===== src/rtl/rock_mover_pkg.sv =====
// Shared constants and state encoding for the rock spawner/mover.
// Screen geometry lives here so every spawner agrees on the playfield.
package rock_mover_pkg;
    localparam int SCREEN_W        = 640;
    localparam int SCREEN_H        = 480;
    localparam int ROCK_SIZE       = 25;
    localparam int FRAME_LINE      = 480;
    localparam int SPAWN_X         = SCREEN_W + ROCK_SIZE;
    localparam int Y_MIN           = 160;
    localparam int SPEED_INIT      = 2;
    localparam int SPEED_MAX       = 8;
    localparam int ROCKS_PER_LEVEL = 4;
    localparam int RESPAWN_FRAMES  = 30;

    localparam logic [15:0] LFSR_SEED = 16'hACE1;

    typedef enum logic [1:0] {
        IDLE = 2'd0,
        MOVE = 2'd1,
        WAIT = 2'd2
    } state_t;
endpackage


===== src/rtl/rock_mover_lfsr16.sv =====
// 16-bit Galois LFSR (x^16+x^14+x^13+x^11+1), one step per clock, never all-zero.
// State is registered; no handshake, it free-runs whenever out of reset.
module lfsr16 #(
    parameter logic [15:0] SEED = 16'hACE1
) (
    input  logic        clk,
    input  logic        rst_n,
    output logic [15:0] state
);
    always_ff @(posedge clk or negedge rst_n) begin
        if (!rst_n) begin
            state <= SEED;
        end else begin
            state <= {1'b0, state[15:1]} ^ (state[0] ? 16'hB400 : 16'h0000);
        end
    end
endmodule


===== src/rtl/rock_mover.sv =====
// Rock position owner: moves the rock once per frame at the first blanking line, respawns after exit or hit.
// Outputs are registered and change only on the frame-tick edge; no backpressure.
module rock_mover
    import rock_mover_pkg::*;
(
    input  logic               clk,
    input  logic               rst_n,
    input  logic signed [10:0] hcount,
    input  logic signed [10:0] vcount,
    input  logic               enable,
    input  logic               hit,
    output logic signed [11:0] rockX,
    output logic signed [11:0] rockY,
    output logic [7:0]         rocks_passed,
    output logic [3:0]         speed
);
    logic [15:0]        lfsr;
    logic               unused_lfsr_hi;
    state_t             state;
    logic               hit_pend;
    logic [4:0]         wait_cnt;
    logic [1:0]         level_cnt;
    logic               tick;
    logic               hit_any;
    logic signed [11:0] next_x;
    logic signed [11:0] spawn_y;

    lfsr16 #(.SEED(LFSR_SEED)) u_lfsr (
        .clk   (clk),
        .rst_n (rst_n),
        .state (lfsr)
    );

    assign unused_lfsr_hi = ^lfsr[15:8];

    assign tick    = (hcount == 11'sd0) && (vcount == 11'(FRAME_LINE));
    assign hit_any = hit | hit_pend;
    assign next_x  = rockX - $signed({8'd0, speed});
    assign spawn_y = 12'(Y_MIN) + {4'd0, lfsr[7:0]};

    always_ff @(posedge clk or negedge rst_n) begin
        if (!rst_n) begin
            state        <= IDLE;
            rockX        <= 12'(SPAWN_X);
            rockY        <= 12'(Y_MIN);
            rocks_passed <= 8'd0;
            speed        <= 4'(SPEED_INIT);
            hit_pend     <= 1'b0;
            wait_cnt     <= 5'd0;
            level_cnt    <= 2'd0;
        end else begin
            if (hit) begin
                hit_pend <= 1'b1;
            end
            if (tick) begin
                // The tick consumes any pending hit, whatever state we are in.
                hit_pend <= 1'b0;
                case (state)
                    IDLE: begin
                        if (enable) begin
                            state     <= MOVE;
                            speed     <= 4'(SPEED_INIT);
                            level_cnt <= 2'd0;
                            rockX     <= 12'(SPAWN_X);
                            rockY     <= spawn_y;
                        end
                    end
                    MOVE: begin
                        if (!enable) begin
                            state <= IDLE;
                            rockX <= 12'(SPAWN_X);
                        end else if (hit_any) begin
                            state    <= WAIT;
                            wait_cnt <= 5'(RESPAWN_FRAMES - 1);
                            rockX    <= 12'(SPAWN_X);
                        end else if (next_x[11]) begin
                            state     <= WAIT;
                            wait_cnt  <= 5'(RESPAWN_FRAMES - 1);
                            rockX     <= 12'(SPAWN_X);
                            level_cnt <= level_cnt + 2'd1;
                            if (rocks_passed != 8'hFF) begin
                                rocks_passed <= rocks_passed + 8'd1;
                            end
                            if (level_cnt == 2'(ROCKS_PER_LEVEL - 1) && speed < 4'(SPEED_MAX)) begin
                                speed <= speed + 4'd1;
                            end
                        end else begin
                            rockX <= next_x;
                        end
                    end
                    WAIT: begin
                        if (!enable) begin
                            state <= IDLE;
                        end else if (wait_cnt == 5'd0) begin
                            state <= MOVE;
                            rockX <= 12'(SPAWN_X);
                            rockY <= spawn_y;
                        end else begin
                            wait_cnt <= wait_cnt - 5'd1;
                        end
                    end
                    default: begin
                        state <= IDLE;
                        rockX <= 12'(SPAWN_X);
                    end
                endcase
            end
        end
    end
endmodule


===== config.mk =====
export PLATFORM = ihp-sg13g2
export DESIGN_NAME = rock_mover
export DESIGN_NICKNAME = d
export VERILOG_FILES = /design/src/rtl/rock_mover_pkg.sv /design/src/rtl/rock_mover_lfsr16.sv /design/src/rtl/rock_mover.sv
export SDC_FILE = /design/constraint.sdc
export NUM_CORES = 1
export LEC_CHECK = 0
export ABC_AREA = 1
export BUFFER_PORTS_ARGS = -buffer_cell sg13g2_buf_4
export CAP_MARGIN = 30
export CORE_ASPECT_RATIO = 0.6
export CORE_UTILIZATION = 43
export CTS_CLUSTER_DIAMETER = 60
export DETAILED_ROUTE_END_ITERATION = 16
export PLACE_DENSITY_LB_ADDON = 0.08
export SKIP_CTS_REPAIR_TIMING = 1
export SLEW_MARGIN = 20
export SYNTH_ARGS = -nofsm -noshare
export SYNTH_HDL_FRONTEND = slang
export SYNTH_SLANG_ARGS = --single-unit
export TNS_END_PERCENT = 1

===== constraint.sdc =====
create_clock -name clk -period 1.45 [get_ports clk]
set_input_delay 0.145 -clock clk [delete_from_list [all_inputs] [get_ports clk]]
set_output_delay 0.145 -clock clk [all_outputs]
set_load 0.005 [all_outputs]

# Yosys cells after proc, flatten, opt, wreduce, memory -nomap -nowiden
# Index checks and enable logic that the tools add are counted.
# W data, S select, Z words.
dict set report classes {
  addsub 6
  n_mul 0
  n_div 0
  order_cmp 1
  eq_ne 16
  shift 0
  mux 38
  bitwise 3
  n_reduce_logical 16
}
# operator n
set ops {}
lappend ops {{$mux W12} 6}
lappend ops {{$pmux W12 S3} 1}
lappend ops {{$mux W11} 3}
lappend ops {{$mux W5} 5}
lappend ops {{$pmux W12 S2} 1}
lappend ops {{$mux W2} 10}
lappend ops {{$mux W4} 5}
lappend ops {{$reduce_and A6 Y1} 3}
lappend ops {{$mux W16} 1}
lappend ops {{$ne A2 B2 Y1 const B} 8}
lappend ops {{$xor A15 B16 Y16} 1}
lappend ops {{$sub A12 B5 Y12} 1}
lappend ops {{$eq A11 B10 Y1 const B} 1}
lappend ops {{$logic_not A11 Y1} 1}
lappend ops {{$pmux W5 S2} 1}
lappend ops {{$add A8 B8 Y9 const A} 1}
lappend ops {{$add A8 B1 Y8 const B} 1}
lappend ops {{$ne A8 B8 Y1 const B} 1}
lappend ops {{$pmux W4 S2} 1}
lappend ops {{$reduce_and A4 Y1} 2}
lappend ops {{$reduce_bool A2 Y1} 4}
lappend ops {{$reduce_and A7 Y1} 1}
lappend ops {{$ne A3 B3 Y1 const B} 2}
lappend ops {{$pmux W2 S3} 1}
lappend ops {{15 further kinds} 18}
dict set report word_totals {
  regBits 62
  latch_bits 0
  ram_bits 0
  romBits 0
  inputBits 26
  out_inout_bits 36
  word_cells 89
  memories 0
}

# Logic depth before layout (Yosys ltp)
# Gate-level depths: netlist (run 1).
dict set report logic_depth {
  word_depth 7
  ltp_mapped 14
  ltp_nobuf 14
}

# Modules after synthesis
# From an unflattened synthesis (run 1), not the netlist that was laid out.
dict set report hier_totals {
  cells_unflattened 317
  hier_area_um2 5082.1
}
# mod instances cells_per_inst area_each_um2 seq_area_each_um2
set modules_own_cells {}
lappend modules_own_cells {rock_mover 1 287 4194.9 2057.5}
lappend modules_own_cells {lfsr16 1 30 887.2 783.8}

# Least setup slack after synthesis (run 1)
# No wires, ideal clock.
dict set report synth_path {
  path_kind {register to register}
  start {reg speed[0]}
  end {reg rocks_passed[4]}
  setup_time_ns 0.123
  arrival_ns 1.207
  t_required_ns 1.327
  slack_ns 0.120
  path_stages_with_launch 13
  path_buffers 0
  period_less_slack_ns 1.330
  path_cell_list {dfrbpq_1 -> nand2_2 -> a21oi_2 -> nor2b_2 -> nor2b_2 -> nor2b_2 -> nor3_2 -> nand3_1 -> inv_1 -> nand2_2 -> inv_4 -> nand3_1 -> xnor2_1}
}
dict set report synth_between {
  elab_chain_len 2
}
# item line
set synth_lines {}
lappend synth_lines {{start, declared} rock_mover.sv:15} ;# output logic [3:0] speed
lappend synth_lines {{start signal, assigned} rock_mover.sv:47} ;# speed <= 4'(SPEED_INIT);
lappend synth_lines {{start signal, assigned} rock_mover.sv:62} ;# speed <= 4'(SPEED_INIT);
lappend synth_lines {{start signal, assigned} rock_mover.sv:85} ;# speed <= speed + 4'd1;
lappend synth_lines {{$sub A12 B5 Y12} rock_mover.sv:38} ;# assign next_x = rockX - $signed({8'd0, speed});
lappend synth_lines {{$reduce_and A6 Y1 (no source line)} n/a}
lappend synth_lines {{end signal, assigned} rock_mover.sv:82} ;# rocks_passed <= rocks_passed + 8'd1;
lappend synth_lines {{end, declared} rock_mover.sv:14} ;# output logic [7:0] rocks_passed,
# Every way passes these cells.
# A chain may end at the register's enable or synchronous reset.

# Worst setup path after layout (run 1)
dict set report layout_path {
  start {reg speed[1]}
  end {reg speed[1]}
}
dict set report layout_between {
  elab_chain_len 6
  elab_cells_between_ends 12
  classes_between {add/sub (2); order compare (1); eq/ne (2); mux (5); reduce/logical (2)}
}
# item line
set layout_lines {}
lappend layout_lines {{$add A4 B1 Y4} rock_mover.sv:85}
lappend layout_lines {{$mux W4} rock_mover.sv:84} ;# if (level_cnt == 2'(ROCKS_PER_LEVEL - 1) && speed < 4'(SPEED_MAX)) begin
lappend layout_lines {{$mux W4} rock_mover.sv:76} ;# end else if (next_x[11]) begin
lappend layout_lines {{$mux W4} rock_mover.sv:72} ;# end else if (hit_any) begin
lappend layout_lines {{$mux W4} rock_mover.sv:69} ;# if (!enable) begin
lappend layout_lines {{$pmux W4 S2} rock_mover.sv:58} ;# case (state)
# Parallel ways exist; a longest one is shown, timed or not. The select of a mux whose other input is x is not followed.

==> results of run 1 <==
-- per-stage QoR --
step	setup slack [ns]	area [um^2]
2_1_floorplan	0.1200	5082
3_3_place_gp	-0.03608	6056
3_5_place_dp	-0.04696	6056
4_1_cts	-0.05166	6838
5_1_grt	-0.1201	6897
6_report	0.0008086	6897
-- how the worst max path moves through the flow --
| stage | cells past startpoint | slack (ns) | startpoint | endpoint |
|---|---|---|---|---|
| 6_report | 15 | 0.0008 | speed[1] | speed[1] |
| 5_1_grt | 13 | -0.12 | speed[1] | rocks_passed[4] |
| 4_1_cts | 13 | -0.05 | speed[1] | rocks_passed[4] |
| 3_5_place_dp | 13 | -0.05 | speed[1] | rocks_passed[4] |
| 3_3_place_gp | 10 | -0.04 | wait_cnt[0] | rockX[3] |
| 2_1_floorplan | 12 | 0.12 | speed[0] | rocks_passed[4] |
-- placed cells by master (no fill, tap or decap) --
master | Yosys | final
a221oi_1 | 1 | 1
dfrbpq_2 | 0 | 3
inv_1 | 49 | 53
or2_1 | 1 | 1
o21ai_1 | 24 | 24
inv_8 | 1 | 1
nor2b_1 | 2 | 2
tielo | 1 | 4
and3_1 | 1 | 1
a21oi_1 | 18 | 18
inv_2 | 4 | 6
nor2_2 | 3 | 5
nand4_1 | 10 | 10
and2_1 | 1 | 1
a21oi_2 | 2 | 2
buf_2 | 0 | 4
nor2_1 | 21 | 19
inv_4 | 2 | 2
nor3_2 | 2 | 2
dfrbpq_1 | 58 | 55
nand2b_1 | 3 | 3
buf_16 | 0 | 16
nor3_1 | 4 | 4
nor4_2 | 1 | 1
nand2_2 | 6 | 8
buf_4 | 0 | 58
nand3b_1 | 1 | 1
nand3_1 | 18 | 18
nor2b_2 | 3 | 3
xor2_1 | 5 | 5
nor4_1 | 2 | 2
buf_8 | 0 | 1
nand2_1 | 47 | 45
mux2_1 | 3 | 3
buf_1 | 7 | 25
xnor2_1 | 11 | 11
a22oi_1 | 1 | 1
-- layout make-up --
cell class	instances	area (um^2)
Inverter	56	339.3
Fill cell	579	4191
Tie cell	4	29.03
Timing Repair Buffer	87	1060
Clock buffer	17	749.3
Multi-Input combinational cell	191	1840
Clock inverter	6	32.66
Sequential cell	58	2847
-- cells by family (layout without fill, tap and decap cells) --
logic type,Yosys count,after routing,synth area share (%)
simple gates,126,126,21.80
buf+inv,63,166,7.637
flops,58,58,56.15
compound gates,46,46,8.605
xor+xnor,16,16,4.589
mux,3,3,1.076
other cells,1,4,0.1434
-- sequential cells by signal, summed over array words and instances (netlist names) --
| signal | count |
|---|---|
| hit_pend | 1 |
| wait_cnt | 5 |
| rocks_passed | 8 |
| rockX | 11 |
| level_cnt | 2 |
| speed | 4 |
| u_lfsr.state | 16 |
| state | 2 |
| rockY | 9 |
-- power breakdown --
group          switching (mW)  internal [mW]  total, mW
sequential         0.00000317           2.08       2.08
combinational          0.0396         0.0403     0.0800
clock                   0.605           1.66       2.26
-- layer usage --
layer   vias to the layer above  track usage, %
Metal1                     1251               -
Metal2                     1027           14.12
Metal3                        6           11.97
Metal4                        0               0
Metal5                        -               0
-- worst max-delay path: cells and delay by family (launching register included) --
kind / cells / cell delay [ns]
AOI/OAI and AO/OA: 2 / 0.12
buffers and inverters: 4 / 0.32
DFF: 1 / 0.22
and+or+nand+nor: 9 / 0.67
==> run metrics, run 1 <==
TritonCTS clock tree=done; Critical Path Max Stage Delay=0.22 ns; hold_ws=0.05428 ns; Post-DRT Antenna Nets=0; Non-Filler Instances=419; vias in the first global route=2541; Metal3 wire len=4.950 mm; peak supply drop=15.44 mV; FF-to-FF path depth=15; post-synth top area cell=dfrbpq_1; Die Span Y=119.0 um; root buffer cell=buf_8; post-synth top area share=56.15%; Reg2Reg Launch Point=speed[1]; Synth Warn #=1; register clock-pin slew on the reported worst setup and hold paths=0.03 ns; Longest Clk Path Bufs=2; clk sinks=58; WL per Instance=22.33 um; GRT Residual Overflow=0; crit start category=flop; Mapped Cells=313; run status=finished with violations; setup repair after global routing missed its margin=yes; # rows=21; Num CTS Buffers=17; initial core utilization=45.64%; synthesized flop and latch total=58; ANT cells=0; Final Critical Period=1.449 ns; most frequent CP cell=nor2b_2; critical path class=reg -> reg; Final Cycle Share=99.94%; Slew Limit Fails=0; R2R Setup Slk=0.0008 ns; Core ar.=11090 um^2; ratio of cells with drive above 1 in the final layout=26.73%; port bufs=57; syn avg cell area=16.17 um^2; LEAKAGE=314.4 nW; first-pass GRT wire length=15.19 mm; first-iteration detailed-routing DRC count=123; fmax=690.0 MHz; PD cells=641.9 nW/um^2; Detail Placement HPWL=7.346 mm; CP Max Fanout=5; drc violations=0; final WL=9.358 mm; worst skew pair latency=0.29 ns; vias=2284; max-fanout violation count=1; RR Endpoint=speed[1]; top-count cell post-synth=dfrbpq_1; Metal4 WL=11 um; main flop type after synthesis=dfrbpq_1; Power Total=4.427 mW; register area share after synthesis=56.15%; uppermost layer routed=Metal4; GPL Wtd Cong=0.5975; max_slew headroom=89.44%; largest net degree at the start of global routing=17; Critical Path End Type=flop; vias per cell=5.451; final setup vio count=0; setup TNS=0 ns; crit path DAT=1.61 ns; Util after Layout=62.20%; die width=175.1 um; Metal2 wire length=4.396 mm; CP max-delay cell=dfrbpq_2; full die area=20840 um^2; critical path required time=1.61 ns; Nets=441; Tot GR Track Use=6.473%; placed cell count=392; initial antenna violation count=0; Setup Skew=0.003942 ns; crit-path cells=nand2_1 -> inv_1 -> a21oi_2 -> nor2b_2 -> nor2b_2 -> nor2b_2 -> nor3_2 -> nand3_1 -> buf_1 -> nand2_2 -> nand3_1 -> buf_2 -> inv_2 -> nand2_1 -> o21ai_1; Worst Hold Class=in -> async; tap cells=0; dominant cells by area after synthesis=dfrbpq_1 56%, nand2_1 6.7%, inv_1 5.3%, o21ai_1 4.3%, a21oi_1 3.2%; failing checks=fanout limit; Area growth, synth to finish=36.29%; 1st-pass router iterations=4; H-tree levels=4; Cell variety after synth=32; Post-synth top cells=58 x dfrbpq_1, 49 x inv_1, 47 x nand2_1, 24 x o21ai_1, 21 x nor2_1; worst slew pin tran=0.2648 ns; Final Hold Viols=0; IO Pins=62; mapped cell area=5060 um^2; max-cap violation count=0
No activity file was read; power rests on OpenSTA's default activity.
==> inputs of run 2 (changes only) <==
ABC_AREA = default   (was 1)
==> run 2 against run 1 <==
  * The run still ends with fanout limit unresolved
  * Flip-flop and latch count unchanged
  * Sequential share of layout area shrank 2.4 points
  * Global-route usage increased by 0.33 points
  * Maximum frequency is essentially flat
  * Final cell count is 6.2% higher
  * Critical path depth is 6 lower
  * Routed wire length grew 7.0%
  * Synthesized cell count is 5.1% lower
  * Combinational power fell by 8.4%
  * Clock skew about the same
  * Critical path type unchanged
  * Largest cell class unchanged
==> run metrics, run 2 <==
Final Critical Period=1.449 ns (+0.00008304 ns); Tot GR Track Use=6.808% (+0.33 points); crit start category=flop; worst slack, placed=-0.08992 ns (-0.04296 ns); Cell variety after synth=31 (-3.1%); ratio of cells with drive above 1 in the final layout=25.17% (-1.6 points); critical path class=reg -> reg; max_slew headroom=90.84% (+1.4 points); Slew Limit Fails=0 (unchanged); Mapped Cells=297 (-5.1%); # rows=21 (unchanged); main flop type after synthesis=dfrbpq_1; Critical Path End Type=flop; Compound-Gate Fraction of Synth Area=12.08% (+3.5 points); worst skew pair latency=0.29 ns (about the same); Switch Pwr=0.6514 mW (+1.0%); first-pass GRT wire length=16.06 mm (+5.7%); critical path required time=1.62 ns (about the same); final setup vio count=0 (unchanged); worst slew pin tran=0.2297 ns (-0.03503 ns); mux cell area share after synthesis=2.152% (+1.1 points); Post-synth top cells=58 x dfrbpq_1, 35 x o21ai_1, 33 x inv_1, 22 x nand2_1, 15 x a21oi_1; Critical Path Max Stage Delay=0.22 ns (about the same); failing checks=fanout limit; initial antenna violation count=0 (unchanged); fmax=690.0 MHz (about the same); worst setup slack after layout=0.0007255 ns (-0.00008304 ns); TritonCTS clock tree=done; root buffer cell=buf_8; CP max-delay cell=and4_2; GRT Residual Overflow=0 (unchanged); Detail Placement HPWL=7.786 mm (+6.0%); largest net degree at the start of global routing=17 (unchanged); vias=2413 (+5.6%); Worst Hold Class=in -> async; PD cells=612.9 nW/um^2 (-4.5%); WL per Instance=22.51 um (+0.77%); Util after Layout=66.16% (+4.0 points); Die Span Y=119.0 um (about the same); post-synth top area share=56.17% (about the same); Final Hold Viols=0 (unchanged); full die area=20830 um^2 (about the same); fillcell total=555 (-4.1%); synthesized flop and latch total=58 (unchanged); port bufs=57 (unchanged); drc violations=0 (unchanged); CP Max Fanout=7 (+2); dominant cells by area after synthesis=dfrbpq_1 56%, o21ai_1 6.3%, inv_1 3.6%, nand2_1 3.2%, a21oi_1 2.7%; Final Cycle Share=99.95% (about the same); leading cell type in the layout, fill and taps excluded=buf_4; H-tree levels=4 (unchanged); Setup Skew=0.004317 ns (+0.0003747 ns); initial core utilization=45.62% (about the same); Clock power frac=52.0% (+0.9 points); setup repair after global routing missed its margin=yes; die width=175.0 um (about the same); vias in the first global route=2672 (+5.2%); LEAKAGE=293.9 nW (-6.5%); GPL Wtd Cong=0.4976 (-17%); Core ar.=11090 um^2 (unchanged); largest family of logic cells by synthesized area=simple AND/OR/NAND/NOR gates; top-count cell post-synth=dfrbpq_1; post-synth top area cell=dfrbpq_1; setup TNS=0 ns (unchanged); Longest Clk Path Bufs=2 (unchanged); clk sinks=58 (unchanged); first-iteration detailed-routing DRC count=81 (-34%); Power Total=4.496 mW (+1.6%); commonest cells after routing, fill and taps aside=62 x buf_4, 58 x buf_1, 54 x dfrbpq_1; crit path DAT=1.62 ns (about the same); Area growth, synth to finish=45.01%; ANT cells=0 (unchanged); IO Pins=62 (unchanged); Crit path max-delay family=simple AND/OR/NAND/NOR gates; Buf/Inv on CP=2 (-2); combinational fraction of design power=1.6% (-0.2 points); max-cap violation count=0 (unchanged); max reg flops=16 (unchanged); Synth Warn #=1 (unchanged); vias per cell=5.422 (-0.52%); register area share after synthesis=56.17% (about the same); register clock-pin slew on the reported worst setup and hold paths=0.03 ns (about the same); Post-DP Area=6347 um^2 (+4.8%); Post-DRT Antenna Nets=0 (unchanged); mapped cell area=5059 um^2 (about the same); peak supply drop=8.462 mV (-45%); run status=finished with violations; Num CTS Buffers=17 (unchanged); max-fanout violation count=1 (unchanged); Nets=459 (+4.1%); syn avg cell area=17.03 um^2 (+5.3%); Top Registers=u_lfsr.state x16, rockX x11, rockY x9; Simple-Gate Fraction of Synth Area=20.09% (-1.7 points); Int Power=3.844 mW (+1.6%); xor and xnor area share after synthesis=4.017% (-0.57 points); crit-path cells=and2_1 -> a221oi_1 -> nand4_1 -> buf_4 -> a21oi_2 -> nand2b_1 -> and4_2 -> buf_8 -> mux2_1; Reg with most FFs=u_lfsr.state; 1st-pass router iterations=4 (unchanged); Sw Ratio=14.49% (-0.072 points); tap cells=0 (unchanged); Seq pwr share=46.3% (-0.8 points); final WL=10.02 mm (+7.0%); design area=7336 um^2 (+6.4%)
## run 2: cell types whose count changed after synthesis, moves of 5 or more
cell	change
o21ai_1	+11
nor2b_1	+8
nand2b_1	+8
or2_1	+5
nand3_1	-6
nor4_1	+5
nand2_2	-5
nor2_1	-7
nand2_1	-25
inv_1	-16
a21o_1	+7
## run 2: layout make-up
class	instances	area [um^2]	share of cell area, %
tie	4	29.03	0.3957
multi-input combinational	194	1998	27.23
timing repair buffer	125	1439	19.61
clock inverter	6	32.66	0.4452
inverter	33	181.4	2.473
sequential	58	2849	38.83
clock buffer	25	807.4	11.01
## run 2: per-stage QoR
step	std cells	hold slack [ns]
after floorplan	300	0.1836
after global placement	410	0.1915
after detailed placement	410	0.1909
after CTS	441	0.04803
after global routing	445	0.05877
final	445	0.06171
## run 2: cells by family (layout without fill, tap and decap cells)
kind of cell	count (synthesis)	after routing
and+or+nand+nor	111	111
AOI/OAI and AO/OA	63	63
DFF	58	58
buffers and inverters	44	189
xor gates and xnor gates	14	14
muxes	6	6
other	1	4
## run 2: layer usage
| metal | global-route usage, % | share of wire, % | vias to the layer above | routed length, um |
|---|---|---|---|---|
| Metal1 | - | - | 1333 | - |
| Metal2 | 15.48 | 50 | 1068 | 4962 |
| Metal5 | 0 | 0 | - | 0 |
| Metal3 | 12.12 | 50 | 12 | 4994 |
| Metal4 | 0 | 0.57 | 0 | 57 |
## run 2: power groups by stage
stage	Clock [mW]	Combinational (mW)	Sequential, mW
floorplan	0	0.0100	2.10
global placement	0	0.0724	2.10
detailed placement	0	0.0736	2.10
CTS	2.37	0.0738	2.08
global route	2.43	0.0802	2.08
finish	2.34	0.0733	2.08
## run 2: worst paths after layout
path | from | to | slack, ns | cells past startpoint
min reg2reg | u_lfsr.state[9] | u_lfsr.state[8] | 0.20 | 0
min in group clk | enable | state[1] | 0.06 | 3
max | rockX[1] | rockY[4] | 0.0007 | 9
max in group asynchronous | rst_n | rockX[2] | 0.92 | 3
max reg2reg | rockX[1] | rockY[4] | 0.0007 | 9
min | rst_n | rockX[5] | 0.06 | 1
## run 2: worst reg2reg max path: cells and delay by family (launching register included)
family	cells	stage delay [ns]
AO/OA/AOI/OAI	2	0.24
multiplexers	1	0.15
AND/OR/NAND/NOR	4	0.54
buffers and inverters	2	0.22
flip-flops	1	0.18
==> inputs of run 3 (changes only) <==
CORE_UTILIZATION = 48   (was 43)
PLACE_DENSITY = 0.82   (was default)
PLACE_DENSITY_LB_ADDON = default   (was 0.08)
==> run 3 against run 2 <==
  * The run ends with fanout limit, setup timing unresolved
  * Via count is 5.6% higher
  * Clock-buffer cell count is the same
  * Final cell count shrank 0.67%
  * Combinational power grew 2%
  * First-iteration DRC count rose by 26%
  * Critical path type unchanged
  * Utilization increased by 3.4 points
  * Clock power shrank 41%
  * Routed wire length increased by 3.3%
  * Setup slack got worse by 0.061 ns
  * Largest cell class unchanged
  * Clock skew about the same
==> run metrics, run 3 (synthesis gave the netlist of run 2 again) <==
Clock power frac=39.2% (-13 points); first-iteration detailed-routing DRC count=102 (+26%); most frequent CP cell=buf_2; peak supply drop=6.922 mV (-18%); worst setup slack after layout=-0.06062 ns (-0.06135 ns); Int Power=3.024 mW (-21%); drc violations=0 (unchanged); vias=2549 (+5.6%); fmax=662.0 MHz (-4.1%); full die area=19190 um^2 (-7.9%); max-fanout violation count=1 (unchanged); setup repair after global routing missed its margin=yes; crit-path cells=nand2_2 -> buf_2 -> nand3_1 -> nand4_1 -> buf_2 -> a21oi_2 -> nand2b_1 -> and4_2 -> buf_4 -> mux2_1; Area growth, synth to finish=37.20%; TritonCTS clock tree=done; die width=167.5 um (-4.3%); largest net degree at the start of global routing=17 (unchanged); hold_ws=0.04112 ns (-0.02059 ns); Reg with most FFs=u_lfsr.state; vias per cell=5.767 (+6.4%); max reg flops=16 (unchanged); Sw Ratio=14.67% (+0.18 points); port bufs=57 (unchanged); first-pass GRT wire length=15.87 mm (-1.2%); crit path DAT=1.72 ns (+0.10 ns); fillcell total=450 (-19%); root buffer cell=buf_4; Metal3 wire len=4.942 mm (-1.0%); Reg2Reg Launch Point=rockX[0]; H-tree levels=4 (unchanged); WL per Instance=23.40 um (+4.0%); Num CTS Buffers=17 (unchanged); Final Cycle Share=104.2% (+4.2 points); Final Critical Period=1.511 ns (+0.06135 ns); Hold Startpoint=enable; worst skew pair latency=0.33 ns (+0.04 ns); Slew Limit Fails=0 (unchanged); worst slack, placed=-0.1081 ns (-0.01819 ns); Tot GR Track Use=7.505% (+0.70 points); Seq pwr share=58.7% (+12 points); Nets=456 (-0.65%); Post-DRT Antenna Nets=0 (unchanged); failing checks=fanout limit, setup timing; 1st-pass router iterations=4 (unchanged); Final Hold Viols=0 (unchanged); Core ar.=9979 um^2 (-10%); Worst Hold Class=in -> reg; PD cells=510.7 nW/um^2 (-17%); critical path class=reg -> reg; Critical Path Max Stage Delay=0.21 ns (about the same); GPL Wtd Cong=0.5970 (+20%); run status=finished with violations; max-cap violation count=0 (unchanged); initial antenna violation count=0 (unchanged); commonest cells after routing, fill and taps aside=62 x buf_4, 57 x buf_1, 54 x dfrbpq_1; R2R Setup Slk=-0.06 ns (-0.06 ns); combinational fraction of design power=2.1% (+0.5 points); vias in the first global route=2613 (-2.2%); Detail Placement HPWL=7.671 mm (-1.5%); Critical Path Start=rockX[0]; CP Max Fanout=7 (unchanged); Switch Pwr=0.5198 mW (-20%); Top Registers=u_lfsr.state x16, rockX x11, rockY x9; Longest Clk Path Bufs=2 (unchanged); final WL=10.35 mm (+3.3%); critical path required time=1.66 ns (+0.04 ns); tap cells=0 (unchanged); crit start category=flop; CP max-delay cell=and4_2; initial core utilization=50.69% (+5.1 points); max_slew headroom=90.83% (about the same); IO Pins=62 (unchanged); Metal4 WL=385 um (+580%); Buf/Inv on CP=3 (+1); Critical Path End Type=flop; Setup Skew=0.004149 ns (-0.0001676 ns); leading cell type in the layout, fill and taps excluded=buf_4; GRT Residual Overflow=0 (unchanged); Crit path max-delay family=simple AND/OR/NAND/NOR gates; register clock-pin slew on the reported worst setup and hold paths=0.03 ns (about the same); worst slew pin tran=0.2300 ns (+0.0002770 ns); clk sinks=58 (unchanged); Metal2 wire length=4.952 mm (-0.20%); LEAKAGE=245.3 nW (-17%); final setup vio count=18 (+18); ANT cells=0 (unchanged); # rows=20 (-4.8%); ratio of cells with drive above 1 in the final layout=25.34% (+0.17 points); Die Span Y=114.5 um (-3.8%)
## run 3: cell count changes in the layout (fill, tap and decap cells not counted), moves of 2 or more
cell,before,now
a21oi_1,14,12
a21oi_2,1,3
buf_16,16,0
buf_8,5,18
## run 3: area by class of cell
cell class	count	area [um^2]	share of cell area, %
timing repair buffer	122	1379	19.87
inverter	33	185.1	2.667
clock buffer	25	450.0	6.484
tie	4	29.03	0.4183
clock inverter	6	32.66	0.4706
multi-input combinational	194	2016	29.05
sequential	58	2849	41.05
## run 3: tightest hold or removal path: stages
cell     delay [ns]
buf_4          0.07
nand4_1        0.04
nand2_1        0.06
## run 3: path summary, 6_finish.rpt
check	end	cells past startpoint
worst max-delay path	rockY[8]	10
worst min-delay path	state[1]	3
worst max register to register	rockY[8]	10
worst min register to register	u_lfsr.state[8]	0
max in group asynchronous	u_lfsr.state[11]	3
min in group asynchronous	state[0]	2
## run 3: metrics by stage
step | util [%] | TNS, ns | area [um^2] | cells | power (mW)
floorplan | - | -0.3361 | 5108 | 300 | 2.111
global placement | 63.09 | -0.1731 | 6296 | 407 | 2.172
detailed placement | 63.09 | -1.372 | 6296 | 407 | 2.173
CTS | 67.93 | -1.941 | 6779 | 438 | 3.566
global route | 69.55 | -3.252 | 6940 | 442 | 3.650
finish | 69.55 | -0.6313 | 6940 | 442 | 3.544
## run 3: power by group through the flow
| stage | Sequential (mW) | Clock (mW) | Combinational [mW] |
|---|---|---|---|
| after floorplan | 2.10 | 0 | 0.0100 |
| after global placement | 2.10 | 0 | 0.0721 |
| after detailed placement | 2.10 | 0 | 0.0734 |
| after CTS | 2.08 | 1.41 | 0.0739 |
| after global routing | 2.08 | 1.49 | 0.0803 |
| final | 2.08 | 1.39 | 0.0748 |
## run 3: routing by layer
| metal | GRT usage (%) | share of wire (%) |
|---|---|---|
| Metal2 | 17.59 | 48 |
| Metal3 | 13.04 | 48 |
| Metal4 | 0 | 3.7 |
| Metal5 | 0 | 0.63 |
